File: src/rtl/control_unit.sv
// rtl/control_unit.sv - multi-cycle FSM that sequences the DATA_PATH via the CTRL word and memory strobes
module control_unit (
    input  logic        CLK,
    input  logic        RST,
    input  logic [31:0] INSTRUCTION,
    input  logic        ZERO,
    input  logic        ready,
    output logic [31:0] CTRL,
    output logic        READ,
    output logic        WRITE
);
    localparam logic [5:0] OP_RTYPE = 6'h00, OP_JMP = 6'h02, OP_JAL = 6'h03, OP_BEQ = 6'h04,
                           OP_BNE = 6'h05, OP_ADDI = 6'h08, OP_SLTI = 6'h0a, OP_ANDI = 6'h0c,
                           OP_ORI = 6'h0d, OP_LUI = 6'h0f, OP_PUSH = 6'h1b, OP_POP = 6'h1c,
                           OP_MULI = 6'h1d, OP_LW = 6'h23, OP_SW = 6'h2b;
    localparam logic [5:0] FN_SLL = 6'h01, FN_SRL = 6'h02, FN_JR = 6'h08;

    typedef enum logic [4:0] {
        S_FETCH  = 5'b00001,
        S_DECODE = 5'b00010,
        S_EXE    = 5'b00100,
        S_MEM    = 5'b01000,
        S_WB     = 5'b10000
    } state_t;

    state_t      state_q, state_d;
    logic        run_q, run_d;
    logic        mem_step_q, mem_step_d;
    logic [5:0]  opcode_q, opcode_d, funct_q, funct_d;
    logic [31:0] ctrl_q, ctrl_d;
    logic        read_q, read_d, write_q, write_d;
    logic [5:0]  dec_op, dec_fn;
    logic        take_branch;
    logic        unused_instr_bits;

    assign unused_instr_bits = ^INSTRUCTION[25:6];

    // ALU operand selects and op; kept through MEM and WB so the result stays valid for writeback.
    function automatic logic [31:0] exe_ctrl(input logic [5:0] op, input logic [5:0] fn);
        logic [31:0] c;
        c = '0;
        case (op)
            OP_RTYPE: begin
                c[20:15] = fn;
                if (fn == FN_SLL || fn == FN_SRL) begin
                    c[13] = 1'b1;
                    c[11] = 1'b1;
                end else begin
                    c[14] = 1'b1;
                end
            end
            OP_ADDI, OP_LW, OP_SW: begin c[20:15] = 6'h20; c[12] = 1'b1; end
            OP_MULI:               begin c[20:15] = 6'h2c; c[12] = 1'b1; end
            OP_SLTI:               begin c[20:15] = 6'h2a; c[12] = 1'b1; end
            OP_ANDI:               c[20:15] = 6'h24;
            OP_ORI:                c[20:15] = 6'h25;
            OP_BEQ, OP_BNE:        begin c[20:15] = 6'h22; c[14] = 1'b1; end
            OP_PUSH:               begin c[20:15] = 6'h22; c[10] = 1'b1; c[13] = 1'b1; end
            OP_POP:                begin c[20:15] = 6'h20; c[10] = 1'b1; c[13] = 1'b1; end
            default: ;
        endcase
        return c;
    endfunction

    function automatic logic [31:0] wb_ctrl(input logic [5:0] op, input logic [5:0] fn);
        logic [31:0] c;
        c = '0;
        c[0] = 1'b1;
        c[1] = 1'b1;
        c[3] = 1'b1;
        case (op)
            OP_RTYPE: begin
                if (fn == FN_JR) c[1] = 1'b0;
                else begin c[7] = 1'b1; c[31] = 1'b1; c[28] = 1'b1; end
            end
            OP_ADDI, OP_MULI, OP_SLTI, OP_ANDI, OP_ORI: begin
                c[7] = 1'b1; c[31] = 1'b1; c[29] = 1'b1; c[28] = 1'b1;
            end
            OP_LW:   begin c[7] = 1'b1; c[31] = 1'b1; c[29] = 1'b1; c[28] = 1'b1; c[26] = 1'b1; end
            OP_LUI:  begin c[7] = 1'b1; c[31] = 1'b1; c[29] = 1'b1; c[28] = 1'b1; c[27] = 1'b1; end
            OP_JMP:  c[3] = 1'b0;
            OP_JAL:  begin c[3] = 1'b0; c[7] = 1'b1; c[30] = 1'b1; end
            OP_POP:  begin c[7] = 1'b1; c[28] = 1'b1; c[26] = 1'b1; end
            OP_PUSH: c[9] = 1'b1;
            default: ;
        endcase
        return c;
    endfunction

    always_comb begin
        state_d    = state_q;
        run_d      = 1'b1;
        mem_step_d = 1'b0;
        opcode_d   = opcode_q;
        funct_d    = funct_q;
        ctrl_d     = '0;
        read_d     = 1'b0;
        write_d    = 1'b0;
        if (state_q == S_DECODE) begin
            dec_op = INSTRUCTION[31:26];
            dec_fn = INSTRUCTION[5:0];
        end else begin
            dec_op = opcode_q;
            dec_fn = funct_q;
        end

        // First edge after reset release only enters FETCH; sequencing starts from there.
        if (!run_q) begin
            state_d = S_FETCH;
        end else begin
            case (state_q)
                S_FETCH:  state_d = S_DECODE;
                S_DECODE: begin
                    state_d  = S_EXE;
                    opcode_d = dec_op;
                    funct_d  = dec_fn;
                end
                S_EXE:    if (ready) state_d = S_MEM;
                S_MEM: begin
                    if (dec_op == OP_POP && !mem_step_q) mem_step_d = 1'b1;
                    else                                 state_d = S_WB;
                end
                S_WB:     state_d = S_FETCH;
                default:  state_d = S_FETCH;
            endcase
        end

        case (state_d)
            S_FETCH: begin
                ctrl_d[22] = 1'b1;
                ctrl_d[4]  = 1'b1;
                read_d     = 1'b1;
            end
            S_DECODE: ctrl_d[6] = 1'b1;
            S_EXE:    ctrl_d = exe_ctrl(dec_op, dec_fn);
            S_MEM: begin
                ctrl_d = exe_ctrl(dec_op, dec_fn);
                case (dec_op)
                    OP_LW: read_d = 1'b1;
                    OP_SW: write_d = 1'b1;
                    OP_PUSH: begin
                        write_d    = 1'b1;
                        ctrl_d[21] = 1'b1;
                        ctrl_d[23] = 1'b1;
                        ctrl_d[8]  = 1'b1;
                    end
                    OP_POP: begin
                        if (mem_step_d) begin
                            read_d     = 1'b1;
                            ctrl_d[21] = 1'b1;
                        end else begin
                            ctrl_d[9] = 1'b1;
                        end
                    end
                    default: ;
                endcase
            end
            S_WB:    ctrl_d = exe_ctrl(dec_op, dec_fn) | wb_ctrl(dec_op, dec_fn);
            default: ;
        endcase
    end

    always_ff @(posedge CLK or negedge RST) begin
        if (!RST) begin
            state_q    <= S_FETCH;
            run_q      <= 1'b0;
            mem_step_q <= 1'b0;
            opcode_q   <= '0;
            funct_q    <= '0;
            ctrl_q     <= '0;
            read_q     <= 1'b0;
            write_q    <= 1'b0;
        end else begin
            state_q    <= state_d;
            run_q      <= run_d;
            mem_step_q <= mem_step_d;
            opcode_q   <= opcode_d;
            funct_q    <= funct_d;
            ctrl_q     <= ctrl_d;
            read_q     <= read_d;
            write_q    <= write_d;
        end
    end

    // Branch decision follows ZERO live during WB so the datapath flag is used in that cycle.
    assign take_branch = (state_q == S_WB) &&
                         ((opcode_q == OP_BEQ && ZERO) || (opcode_q == OP_BNE && !ZERO));
    assign CTRL  = ctrl_q | {29'd0, take_branch, 2'd0};
    assign READ  = read_q;
    assign WRITE = write_q;
endmodule

File: config.mk
export PLATFORM = asap7
export DESIGN_NAME = control_unit
export DESIGN_NICKNAME = d
export VERILOG_FILES = /design/src/rtl/control_unit.sv
export SDC_FILE = /design/constraint.sdc
export NUM_CORES = 1
export LEC_CHECK = 0
export BUFFER_PORTS_ARGS = -buffer_cell BUFx2_ASAP7_75t_R
export CAP_MARGIN = 20
export CORE_MARGIN = 1
export CORE_UTILIZATION = 45
export CORNER = TC
export CTS_CLUSTER_SIZE = 8
export DETAILED_ROUTE_END_ITERATION = 6
export PLACE_DENSITY = 0.71
export RECOVER_POWER = 25
export SYNTH_ARGS = -nofsm -noshare
export SYNTH_HDL_FRONTEND = slang
export SYNTH_SLANG_ARGS = --single-unit
File: constraint.sdc
# times in ps, capacitances in fF
create_clock -name CLK -period 490 [get_ports CLK]
set_input_delay 73.5 -clock CLK [delete_from_list [all_inputs] [get_ports CLK]]
set_output_delay 73.5 -clock CLK [all_outputs]
set_load 10 [all_outputs]
* Word level (Yosys, flattened, before mapping)
Cells that the tools add are included.
** Storage, ports and cells
- Word-level logic and storage cells :: 119
- Output and inout port bits :: 34
- Bits in registers :: 53
- Bits of input ports :: 36
** Operators by class
- Mux-type cells :: 59
- Eq/ne operators :: 29
- Reduce and logical (&&, ||, !) cells :: 21
- Bitwise logic cells :: 2
** Operators with widths (number)
- $pmux W15 S3 :: 1
- $pmux W6 S7 :: 1
- $mux W1 :: 37
- $eq A6 B4 Y1 const B :: 6
- $or A21 B32 Y32 :: 1
- $or A32 B3 Y32 :: 1
- $eq A6 B3 Y1 const B :: 4
- $pmux W1 S2 :: 11
- $pmux W5 S4 :: 1
- $eq A6 B2 Y1 const B :: 3
- $eq A6 B5 Y1 const B :: 3
- $mux W6 :: 3
- $pmux W9 S2 :: 1
- $mux W5 :: 3
- $eq A6 B6 Y1 const B :: 2
- $eq A5 B1 Y1 const B :: 2
- $eq A5 B2 Y1 const B :: 2
- $eq A5 B3 Y1 const B :: 2
- $eq A5 B4 Y1 const B :: 2
- $eq A5 B5 Y1 const B :: 2
- $reduce_or A2 Y1 :: 5
- $reduce_or A9 Y1 :: 1
- $reduce_or A8 Y1 :: 1
- $reduce_or A7 Y1 :: 1
- other kinds (10) :: 15

* Logic depth before layout (Yosys ltp)
Gate-level depths: netlist of run 1.
- Depth in word-level cells :: 11
- Gate-level depth with buffers :: 9
- Mapped depth without buffers :: 6

* Worst setup path after synthesis of run 1
OpenSTA, ideal clock, no wires.
- Kind :: flip-flop to flip-flop
- Start point :: register state_q[2]
- End point :: register ctrl_q[14]
- Library setup time :: 19.4 ps
- Cell stages (with the launch flop) :: 10
- Slack :: 165.5 ps
- Buffers on the path :: 3
- Clock period less this slack :: 324.5 ps
- Arrival :: 305.1 ps
- Data required time :: 470.6 ps
- Path through :: DFFASRHQNx1 > AND3x1 > BUFx6f > NAND3x2 > AO21x2 > BUFx6f > AND4x2 > BUFx6f > OA31x2 > OA31x2
** On the way
- Cells in the longest elaborated chain, start to end :: 9
- Elaborated cells between the ends (all ways) :: 27
- Those cells by class :: eq/ne: 12; mux: 10; bitwise: 1; reduce/logical: 4
** Ends and longest elaborated chain
- start: declaration :: line 26 : state_t state_q, state_d;
- start signal: assignment :: line 174 : state_q <= state_d;
- $eq A5 B2 Y1 :: line 99, 111
- $mux W6 :: line 99 : if (state_q == S_DECODE) begin
- $eq A6 B5 Y1, or another cell as far along :: line 120 : if (dec_op == OP_POP && !mem_step_q) mem_step_d = 1'b1;
- $logic_and A1 B1 Y1 or $logic_or A1 B1 Y1 (tied branches) :: line 120, 45
- $mux W5 or $mux W1 (tied branches) :: line 120, 45
- $pmux W5 S4 or $pmux W1 S2 (tied branches) :: line 111, 42
- $mux W5 or $mux W1 (tied branches) :: line 108, 128
- $eq A5 B5 Y1, or another cell as far along :: line 128 : case (state_d)
- $pmux W15 S3 * :: line 128
- via ctrl_d[14] :: line 30 : logic [31:0] ctrl_q, ctrl_d;
- end signal: assignment :: line 179 : ctrl_q <= ctrl_d;
- end: declaration :: line 30
Mark *: on every way through the listed nets, which the timed path passes. The rest lies on a longest branch. The select of a mux whose other input is x is not followed.
A chain may end at the register's enable or synchronous reset.

* Final worst setup path of run 1
- Start point :: register state_q[3]
- End point :: register ctrl_q[20]
** On the way
- Cells in the longest elaborated chain, start to end :: 9
- Elaborated cells between the ends (all ways) :: 32
- Those cells by class :: eq/ne: 18; mux: 9; bitwise: 1; reduce/logical: 4
** Ends and longest elaborated chain
- $eq A5 B2 Y1 :: line 99, 111
- $mux W6 :: line 99
- $eq A6 B5 Y1 :: line 42, 120
- $logic_and A1 B1 Y1 :: line 120
- $mux W5 :: line 120
- $pmux W5 S4 :: line 111 : case (state_q)
- $mux W5 :: line 108 : if (!run_q) begin
- $eq A5 B5 Y1, or another cell as far along :: line 128
- $pmux W15 S3 * :: line 128
- via ctrl_d[20] :: line 30
Marks and branches as above.

==> impl_metrics.ini, run 1 <==
[logic_synthesis]
ys_warn_count = 1
ys_top_cells_by_area = DFFASRHQNx1 43%, INVx1 5.6%, AO21x1 5.3%
netlist_instances = 291
synth.avg_cell_area_um2 = 0.1359
yosysSeqAreaShare_pct = 43.13
syn-cell-area_um2 = 39.56
synth_seq_cells = 45
synthDistinctLibCells = 36
synth_top_area_share_pct = 43.13
synth_largest_area_cell = DFFASRHQNx1

[timing]
setup-violations-final = 0
hold_viol_final = 0
finalSetupTns_ps = 0
fin_skew_ps = 8.035
setup_slack_ps = 99.73
worst_slew_pin_slew_ps = 198.1
drv_slew = 0
fmax_mhz = 2562
period_minus_slack_ps = 390.3
max_slew_margin_pct = 38.10
grt_setup_unrepaired = false
finalCritPeriodShare_pct = 79.65

[layout]
stdcell_area_um2 = 45.56
area_growth_pct = 15.18
mostFrequentLayoutCells = 51 x INVx1, 51 x BUFx2, 46 x TIEHIx1
drive_above_1_share_pct = 31.54
finalNetCount = 406
diodes = 0
final_cells = 439
fillers = 484

[critical_path]
cp_data_arrival_time_ps = 431
crit_fanout = 17
slowest_delay_ps = 79
crit_top_cell = AND3x1
timing.rr.start = state_q[3]$_DFF_PN0_
crit_family = simple AND/OR/NAND/NOR gates
cp_cell_sequence = AND3x1 -> BUFx3 -> AND3x1 -> AND5x1 -> OR4x1 -> AO221x2 -> OA31x2
cp-end-kind = register
slowest_stage = DFFASRHQNx1
reg2reg_to = ctrl_q[20]$_DFF_PN0_
critPathLaunchType = register
path_buf_inv = 1
crit_type = reg2reg
regToRegSetupSlack_ps = 100
required_ps = 530
rr_worst_depth = 7

[placed_design]
placed_area_um2 = 44.72
placed_cells = 431
hpwl_um = 559.4
pre_cts_slack_ps = 111.0
port-buffer-count = 46
finalWeightedCongestion = 0.5761

[route]
ant_nets = 0
num_vias = 2838
dr.pass1.iters = 3
first_iter_violations = 114
routed_via_density = 6.465
drc_errors = 0
wire_per_inst_um = 1.706
wl_um = 749

[grt]
grt.total_usage_pct = 7.367
grt_max_degree = 46
overflow = 0
grt_pass1_vias = 2430
grt_pass1_wl_um = 1199

[pwr]
irDropWorstVdd_v = 0.001946
leakage_nw = 32.34
power.density_nw_per_um2 = 7869
fin_total_pwr_uw = 358.5

[clock_network]
clock-root-buffer = BUFx2
cts_tree = done
clk_pin_slew_worst_paths_ps = 47
cts_buffers = 5
ctsLongestPathBuffers = 2
hold_buffers = 0
clk_latency_ps = 58
htree_levels = 2
postCtsSetupRepairBufs = 0
cts.sinks = 45
cts_resized = 0

[run]
maxCapViolCount = 0

[die]
num_rows = 34
die_y_um = 11.38
die_x_um = 11.38
initial_core_util_pct = 46.12
io_pins = 70
dieArea_um2 = 129.4
core_area_um2 = 85.76

[min_path]
whs_endpoint = funct_q[0]$_DFFE_PN0P_
whs_path_depth = 2
hold_class = in2reg
holdCritStartpoint = INSTRUCTION[0]

[run_status]
status = finished, final reports clean
-- Yosys cell counts, drive strengths merged --
| cell | n |
|---|---|
| INV | 52 |
| DFFASRHQN | 45 |
| AO21 | 28 |
| AND3 | 23 |
| BUF | 23 |
| AND4 | 19 |
| AND2 | 17 |
| AND5 | 11 |
| NOR2 | 11 |
| OA21 | 11 |
| AOI21 | 7 |
| OR3 | 7 |
| NAND2 | 6 |
| OA211 | 4 |
| OA31 | 4 |
| OR2 | 4 |
| AO221 | 3 |
| OR4 | 3 |
| AO32 | 2 |
| AOI211 | 2 |
| NOR3 | 2 |
| XNOR2 | 2 |
| NAND3 | 1 |
| OA22 | 1 |
| TIEHI | 1 |
| TIELO | 1 |
| XOR2 | 1 |
-- logic make-up after synthesis --
group | Yosys count | share of synthesized area (%)
other | 2 | 0.2212
AO/OA/AOI/OAI | 62 | 17.66
XOR/XNOR | 3 | 1.216
flip-flops | 45 | 43.13
AND/OR/NAND/NOR | 104 | 25.84
buffers and inverters | 75 | 11.94
-- registers in the layout, summed over array words and instances (netlist names) --
register,flops
ctrl_q,26
funct_q,6
opcode_q,6
state_q,3
READ,1
WRITE,1
mem_step_q,1
run_q,1
-- worst reg2reg max path, stage by stage (launching register included) --
cell	delay, ps
DFFASRHQNx1	79
AND3x1	43
BUFx3	38
AND3x1	78
AND5x1	59
OR4x1	26
AO221x2	26
OA31x2	26
-- worst max path at each step --
stage                                 endpoint  cells past startpoint            startpoint  slack, ps
after floorplan           ctrl_q[14]$_DFF_PN0_                      9  state_q[2]$_DFF_PN0_        166
after global placement    ctrl_q[20]$_DFF_PN0_                      7  state_q[3]$_DFF_PN0_        114
after detailed placement  ctrl_q[20]$_DFF_PN0_                      7  state_q[3]$_DFF_PN0_        111
after CTS                 ctrl_q[20]$_DFF_PN0_                      7  state_q[3]$_DFF_PN0_        103
after global routing      ctrl_q[20]$_DFF_PN0_                      7  state_q[3]$_DFF_PN0_         92
final                     ctrl_q[20]$_DFF_PN0_                      7  state_q[3]$_DFF_PN0_        100
-- report_power, final --
group          switching (mW)  internal [mW]  leakage (nW)
Combinational           0.102         0.0737          24.4
Sequential             0.0198         0.0990          6.88
Clock                  0.0364         0.0272          1.01
-- through the flow --
| step | util [%] | hold slack (ps) |
|---|---|---|
| floorplan | - | 46.83 |
| global placement | 52.14 | 70.04 |
| detailed placement | 52.14 | 70.36 |
| CTS | 53.13 | 30.10 |
| global route | 53.13 | 27.04 |
| finish | 53.13 | 30.21 |
-- routing by layer --
metal  GRT usage (%)  wire [um]  vias up
M4             2.459         85       30
M3             14.06        358      194
M2             17.41        276     1517
M6                 0          0        0
M5             2.252         28        0
M7                 0          0        -
M1                 -          -     1097
-- cell type report --
type	count	area, um^2	area share, %
Clock buffer	7	0.7436	1.632
Clock inverter	1	0.1021	0.2240
Inverter	52	2.318	5.088
Multi-Input combinational cell	169	17.69	38.82
Sequential cell	45	17.06	37.44
Tap cell	68	1.983	4.352
Tie cell	49	2.143	4.704
Timing Repair Buffer	48	3.528	7.744
Note: power is estimated with default switching activity, not from simulation.
==> inputs of run 2 (changes only) <==
--- a/config.mk
+++ b/config.mk
@@ -5,6 +5,7 @@
 export SDC_FILE = /design/constraint.sdc
 export NUM_CORES = 1
 export LEC_CHECK = 0
+export ABC_AREA = 1
 export BUFFER_PORTS_ARGS = -buffer_cell BUFx2_ASAP7_75t_R
 export CAP_MARGIN = 20
 export CORE_MARGIN = 1
==> constraint.sdc (replaced) <==
# times in ps, capacitances in fF
create_clock -name CLK -period 390 [get_ports CLK]
set_input_delay 58.5 -clock CLK [delete_from_list [all_inputs] [get_ports CLK]]
set_output_delay 58.5 -clock CLK [all_outputs]
set_load 10 [all_outputs]
==> impl_metrics.ini, run 2 <==
[timing]
fmax_mhz = 2721
hold_viol_final = 0
setup_slack_ps = 22.49
drv_slew = 0
finalCritPeriodShare_pct = 94.23
max_slew_margin_pct = 54.38
worst_slew_pin_slew_ps = 146.0
finalSetupTns_ps = 0
fin_skew_ps = 6.639
period_minus_slack_ps = 367.5
setup-violations-final = 0
grt_setup_unrepaired = false

[logic_synthesis]
synth-compound-area-share_pct = 12.69
synthXorXnorAreaFrac_pct = 0
synth_comb_area_leader = simple AND/OR/NAND/NOR gates
synth.avg_cell_area_um2 = 0.1338
netlist_instances = 315
yosysMostFrequentCell = INVx1
synth_largest_area_cell = DFFASRHQNx1
synthAdderAreaFrac_pct = 0
synth_seq_cells = 45
async_reset_ff_share_pct = 100.0
yosys.area_share.simple_pct = 36.04
syn-cell-area_um2 = 42.15
synth_common_cells = 57 x INVx1, 46 x NOR2x1, 45 x DFFASRHQNx1
synth_top_area_share_pct = 40.47
synthDistinctLibCells = 30
ys_warn_count = 1
yosysSeqAreaShare_pct = 40.47
synthFlopType = DFFASRHQNx1
ys_top_cells_by_area = DFFASRHQNx1 40%, NOR2x1 9.5%, AOI21x1 6.1%

[clock_network]
clk_latency_ps = 57
cts.sinks = 45
cts_tree = done
clk_pin_slew_worst_paths_ps = 45
clock-root-buffer = BUFx2
ctsLongestPathBuffers = 2
cts_buffers = 5
cts_resized = 0
htree_levels = 2

[route]
wl_um = 711
num_vias = 2732
wire_per_inst_um = 1.457
first_iter_violations = 34
ant_nets = 0
drc_errors = 0
dr.pass1.iters = 3
routed_via_density = 5.598

[critical_path]
crit_start = state_q[2]$_DFF_PN0_
cp_data_arrival_time_ps = 405
crit_type = reg2reg
critPathLaunchType = register
cp-end-kind = register
crit_fanout = 14
required_ps = 428
timing.rr.start = state_q[2]$_DFF_PN0_

[die]
io_pins = 70
initial_core_util_pct = 46.40
num_rows = 35
die_y_um = 11.68
die_x_um = 11.68
dieArea_um2 = 136.4
core_area_um2 = 90.83

[pwr]
irDropWorstVdd_v = 0.002929
fin_total_pwr_uw = 539.9
power.density_nw_per_um2 = 10690
leakage_nw = 35.80

[run]
maxCapViolCount = 0

[grt]
grt_pass1_wl_um = 1209
overflow = 0
grt_pass1_vias = 2682
grt.total_usage_pct = 6.778
grt_max_degree = 33

[placed_design]
placed_cells = 471
port-buffer-count = 46
pre_cts_slack_ps = 10.14
finalWeightedCongestion = 0.5412
hpwl_um = 577

[layout]
drive_above_1_share_pct = 26.32
finalNetCount = 453
mostFrequentLayoutCells = 57 x INVx1, 51 x BUFx2, 46 x TIEHIx1, 46 x NOR2x1, 45 x DFFASRHQNx1
largest_reg_flops = 26
final_cells = 488
mostFrequentLayoutCell = INVx1
area_growth_pct = 19.78
diodes = 0
regMostFlops = ctrl_q
largestRegisters = ctrl_q: 26 flops, funct_q: 6 flops, opcode_q: 6 flops
utilization_pct = 55.59

[run_status]
status = finished, final reports clean

[min_path]
holdCritStartpoint = INSTRUCTION[0]
hold_class = in2reg
==> run 2: cell types whose count changed after synthesis, moves of 7 or more <==
cell	previous run	this run
NOR2x1	11	46
NAND2x1	6	22
AND4x2	8	0
NOR2x2	0	11
AOI21x1	7	22
NOR3x1	2	15
NAND3x1	0	7
AND5x1	11	1
AND2x2	17	8
AND3x1	22	13
==> run 2: final timing paths <==
kind	end	slack, ps	depth (start not counted)
min in group asynchronous	funct_q[5]$_DFFE_PN0P_	21	1
min reg2reg	ctrl_q[0]$_DFF_PN0_	72	1
min	funct_q[0]$_DFFE_PN0P_	17	2
max in group asynchronous	ctrl_q[21]$_DFF_PN0_	277	2
max reg2reg	ctrl_q[20]$_DFF_PN0_	22	12
max	ctrl_q[20]$_DFF_PN0_	22	12
==> run 2: metrics by stage <==
stage / instance area, um^2 / hold slack [ps]
global route: 50.49 / 14.01
detailed placement: 48.89 / 74.31
CTS: 49.59 / 15.97
global placement: 48.89 / 73.02
finish: 50.49 / 17.21
floorplan: 44.21 / 31.83
==> run 2: logic make-up after synthesis <==
family	after synthesis
other cells	2
buf+inv	77
compound gates	51
simple gates	140
flops	45
==> run 2: critical path, cell delays in order, from the launching register on <==
cell and delay (ps):
DFFASRHQNx1 64, BUFx3 27, NAND2x1 20, NOR2x2 35, AOI21x1 22, NOR2x1 25, NOR2x1 31, NAND2x1 19
NOR2x1 19, NOR2x1 28, NAND3x1 22, OAI21x1 16, NOR2x1 15
==> run 2: routing by layer <==
layer  wire length, um  GRT usage (%)
M4                  49          1.774
M7                   0              0
M6                   0              0
M2                 275          14.60
M3                 361          14.48
M5                  24          2.020
==> run 2: power by group <==
part | internal (mW) | switching [mW] | leakage (nW)
clock | 0.0241 | 0.0454 | 0.759
combinational | 0.116 | 0.208 | 28.2
sequential | 0.127 | 0.0192 | 6.84
total | 0.267 | 0.273 | 35.8
==> run 2: layout make-up <==
class	instances	area (um^2)
fillers	523	40.34
multi-input cells	191	20.54
flip-flops and latches	45	17.06
repair buffers	62	5.045
inverters	63	2.960
tie cells	49	2.143
well taps	70	2.041
clock buffers	6	0.5395
clock inverters	2	0.1604
==> run 2: repair_timing <==
item / CTS / global route
setup endpoints to repair: 0 / 6
endpoints found under the hold margin: 0 / 0
hold buffers: 0 / 0
setup buffers: 0 / 9
==> inputs of run 3 (changes only) <==
--- a/config.mk
+++ b/config.mk
@@ -8,9 +8,11 @@
 export ABC_AREA = 1
 export BUFFER_PORTS_ARGS = -buffer_cell BUFx2_ASAP7_75t_R
 export CAP_MARGIN = 20
+export CORE_ASPECT_RATIO = 1.75
 export CORE_MARGIN = 1
 export CORE_UTILIZATION = 45
 export CORNER = TC
+export CTS_BUF_LIST = BUFx16f_ASAP7_75t_R
 export CTS_CLUSTER_SIZE = 8
 export DETAILED_ROUTE_END_ITERATION = 6
 export PLACE_DENSITY = 0.71
==> impl_metrics.ini, run 3 (synthesized netlist as in run 2, its figures left out) <==
[pwr]
p_sw_share_pct = 45.70
pwr-share-comb_pct = 52.6
p_seq_share_pct = 24.3
intPower_uw = 332.5
netSwitchingPower_uw = 279.9
irDropWorstVdd_v = 0.003075
leakage_nw = 36.63
power.density_nw_per_um2 = 11840
pwr-share-clk_pct = 23.1

[die]
num_rows = 47
initial_core_util_pct = 45.56
die_x_um = 9.316
io_pins = 70
dieArea_um2 = 137.9
die_y_um = 14.80
core_area_um2 = 92.51

[critical_path]
crit_type = reg2reg
cp-end-kind = register
cp_data_arrival_time_ps = 396
cp_cell_sequence = NAND2x1 -> NOR2x2 -> AOI21x1 -> NOR2x1 -> NOR2x1 -> AND3x2 -> INVx2 -> NAND3x1 -> OAI21x1 -> NOR2x1
critPathLaunchType = register
path_buf_inv = 1
slowest_delay_ps = 82
crit_family = simple AND/OR/NAND/NOR gates
slowest_stage = DFFASRHQNx1
crit_fanout = 14
crit_top_cell = NOR2x1
required_ps = 410

[layout]
mostFrequentLayoutCell = INVx1
finalNetCount = 448
final_cells = 506
diodes = 0
fillers = 518
regMostFlops = ctrl_q
stdcell_area_um2 = 51.73
largest_reg_flops = 26
mostFrequentLayoutCells = 57 x INVx1, 46 x TIEHIx1, 46 x NOR2x1, 46 x BUFx2, 45 x DFFASRHQNx1
largestRegisters = ctrl_q: 26 flops, funct_q: 6 flops, opcode_q: 6 flops
utilization_pct = 55.92
area_growth_pct = 22.72
drive_above_1_share_pct = 25.49

[timing]
worst_slew_pin_slew_ps = 199.0
fin_skew_ps = 2.926
setup_slack_ps = 14.32
setup-violations-final = 0
period_minus_slack_ps = 375.7
grt_setup_unrepaired = false
drv_slew = 0
hold_viol_final = 0
finalSetupTns_ps = 0
fmax_mhz = 2662
finalCritPeriodShare_pct = 96.33
max_slew_margin_pct = 37.81

[clock_network]
cts.sinks = 45
hold_buffers = 0
cts_tree = done
clk_latency_ps = 41
clock-root-buffer = BUFx16f
htree_levels = 2
cts_buffers = 5
ctsLongestPathBuffers = 2
clk_pin_slew_worst_paths_ps = 11

[route]
wire_per_inst_um = 1.387
dr.pass1.iters = 4
wl_m2_um = 200
first_iter_violations = 41
ant_nets = 0
num_vias = 2659
wl_um = 702
routed_via_density = 5.255
drc_errors = 0
wl_m4_um = 43
wl_m3_um = 425

[placed_design]
hpwl_um = 593.4
placed_cells = 497
placed_area_um2 = 49.70
finalWeightedCongestion = 0.5023
port-buffer-count = 46
pre_cts_slack_ps = 9.942

[grt]
overflow = 0
grt_pass1_vias = 2677
grt_max_degree = 46
grt.total_usage_pct = 6.568
grt_pass1_wl_um = 1158

[min_path]
hold_class = in2reg

[run_status]
status = finished, final reports clean

[run]
maxCapViolCount = 0
run 3: cell types whose count changed in the layout (fill, tap and decap cells not counted):
cell and change:
INVx2 +1, BUFx8 -1, BUFx16f +5, BUFx6f -2, NAND2x1 -1, INVx4 -1
BUFx2 -5, NAND2x2 +1, BUFx3 -3
run 3: what timing repair did:
action | CTS | global route
endpoints found under the hold margin | 0 | 0
setup buffers | 0 | 2
gates resized for setup | 0 | 1
setup endpoints to repair | 0 | 6
run 3: layout make-up:
class                   instances  area (um^2)  area share [%]
flip-flops and latches         45        17.06           32.98
clock inverters                 2       0.1312          0.2537
clock buffers                   5        1.604           3.100
inverters                      63        2.960           5.722
well taps                      94        2.741           5.299
repair buffers                 57        4.491           8.681
tie cells                      49        2.143           4.143
multi-input cells             191        20.60           39.83
run 3: power groups by stage:
stage          clock [mW]  combinational, mW  sequential [mW]
6_report            0.142              0.322            0.149
5_1_grt             0.148              0.337            0.150
4_1_cts             0.144              0.322            0.149
3_5_place_dp            0              0.321            0.150
3_3_place_gp            0              0.317            0.150
2_1_floorplan           0              0.288            0.149
run 3: per-stage QoR:
step / total power [mW] / hold WS, ps
2_1_floorplan: 0.4370 / 31.83
3_3_place_gp: 0.4675 / 74.42
3_5_place_dp: 0.4719 / 74.56
4_1_cts: 0.6145 / 41.63
5_1_grt: 0.6356 / 41.32
6_report: 0.6124 / 43.03
run 3: routing by layer:
layer	vias to the layer above	track usage (%)	part of all wire (%)
M1	1115	-	-
M2	1424	10.28	28
M3	86	16.73	61
M4	34	1.718	6.1
M5	0	2.704	4.7
M6	0	0	0
M7	-	0	0
run 3: final timing paths:
check / slack, ps / cells past startpoint / start / to
min in group asynchronous: 56 / 1 / RST / ctrl_q[21]$_DFF_PN0_
worst min-delay path: 43 / 2 / INSTRUCTION[3] / funct_q[3]$_DFFE_PN0P_
worst min register to register: 77 / 1 / mem_step_q$_DFF_PN0_ / ctrl_q[0]$_DFF_PN0_
max in group asynchronous: 256 / 1 / RST / state_q[0]$_DFF_PN1_
worst max-delay path: 14 / 10 / state_q[2]$_DFF_PN0_ / ctrl_q[20]$_DFF_PN0_
worst max register to register: 14 / 10 / state_q[2]$_DFF_PN0_ / ctrl_q[20]$_DFF_PN0_
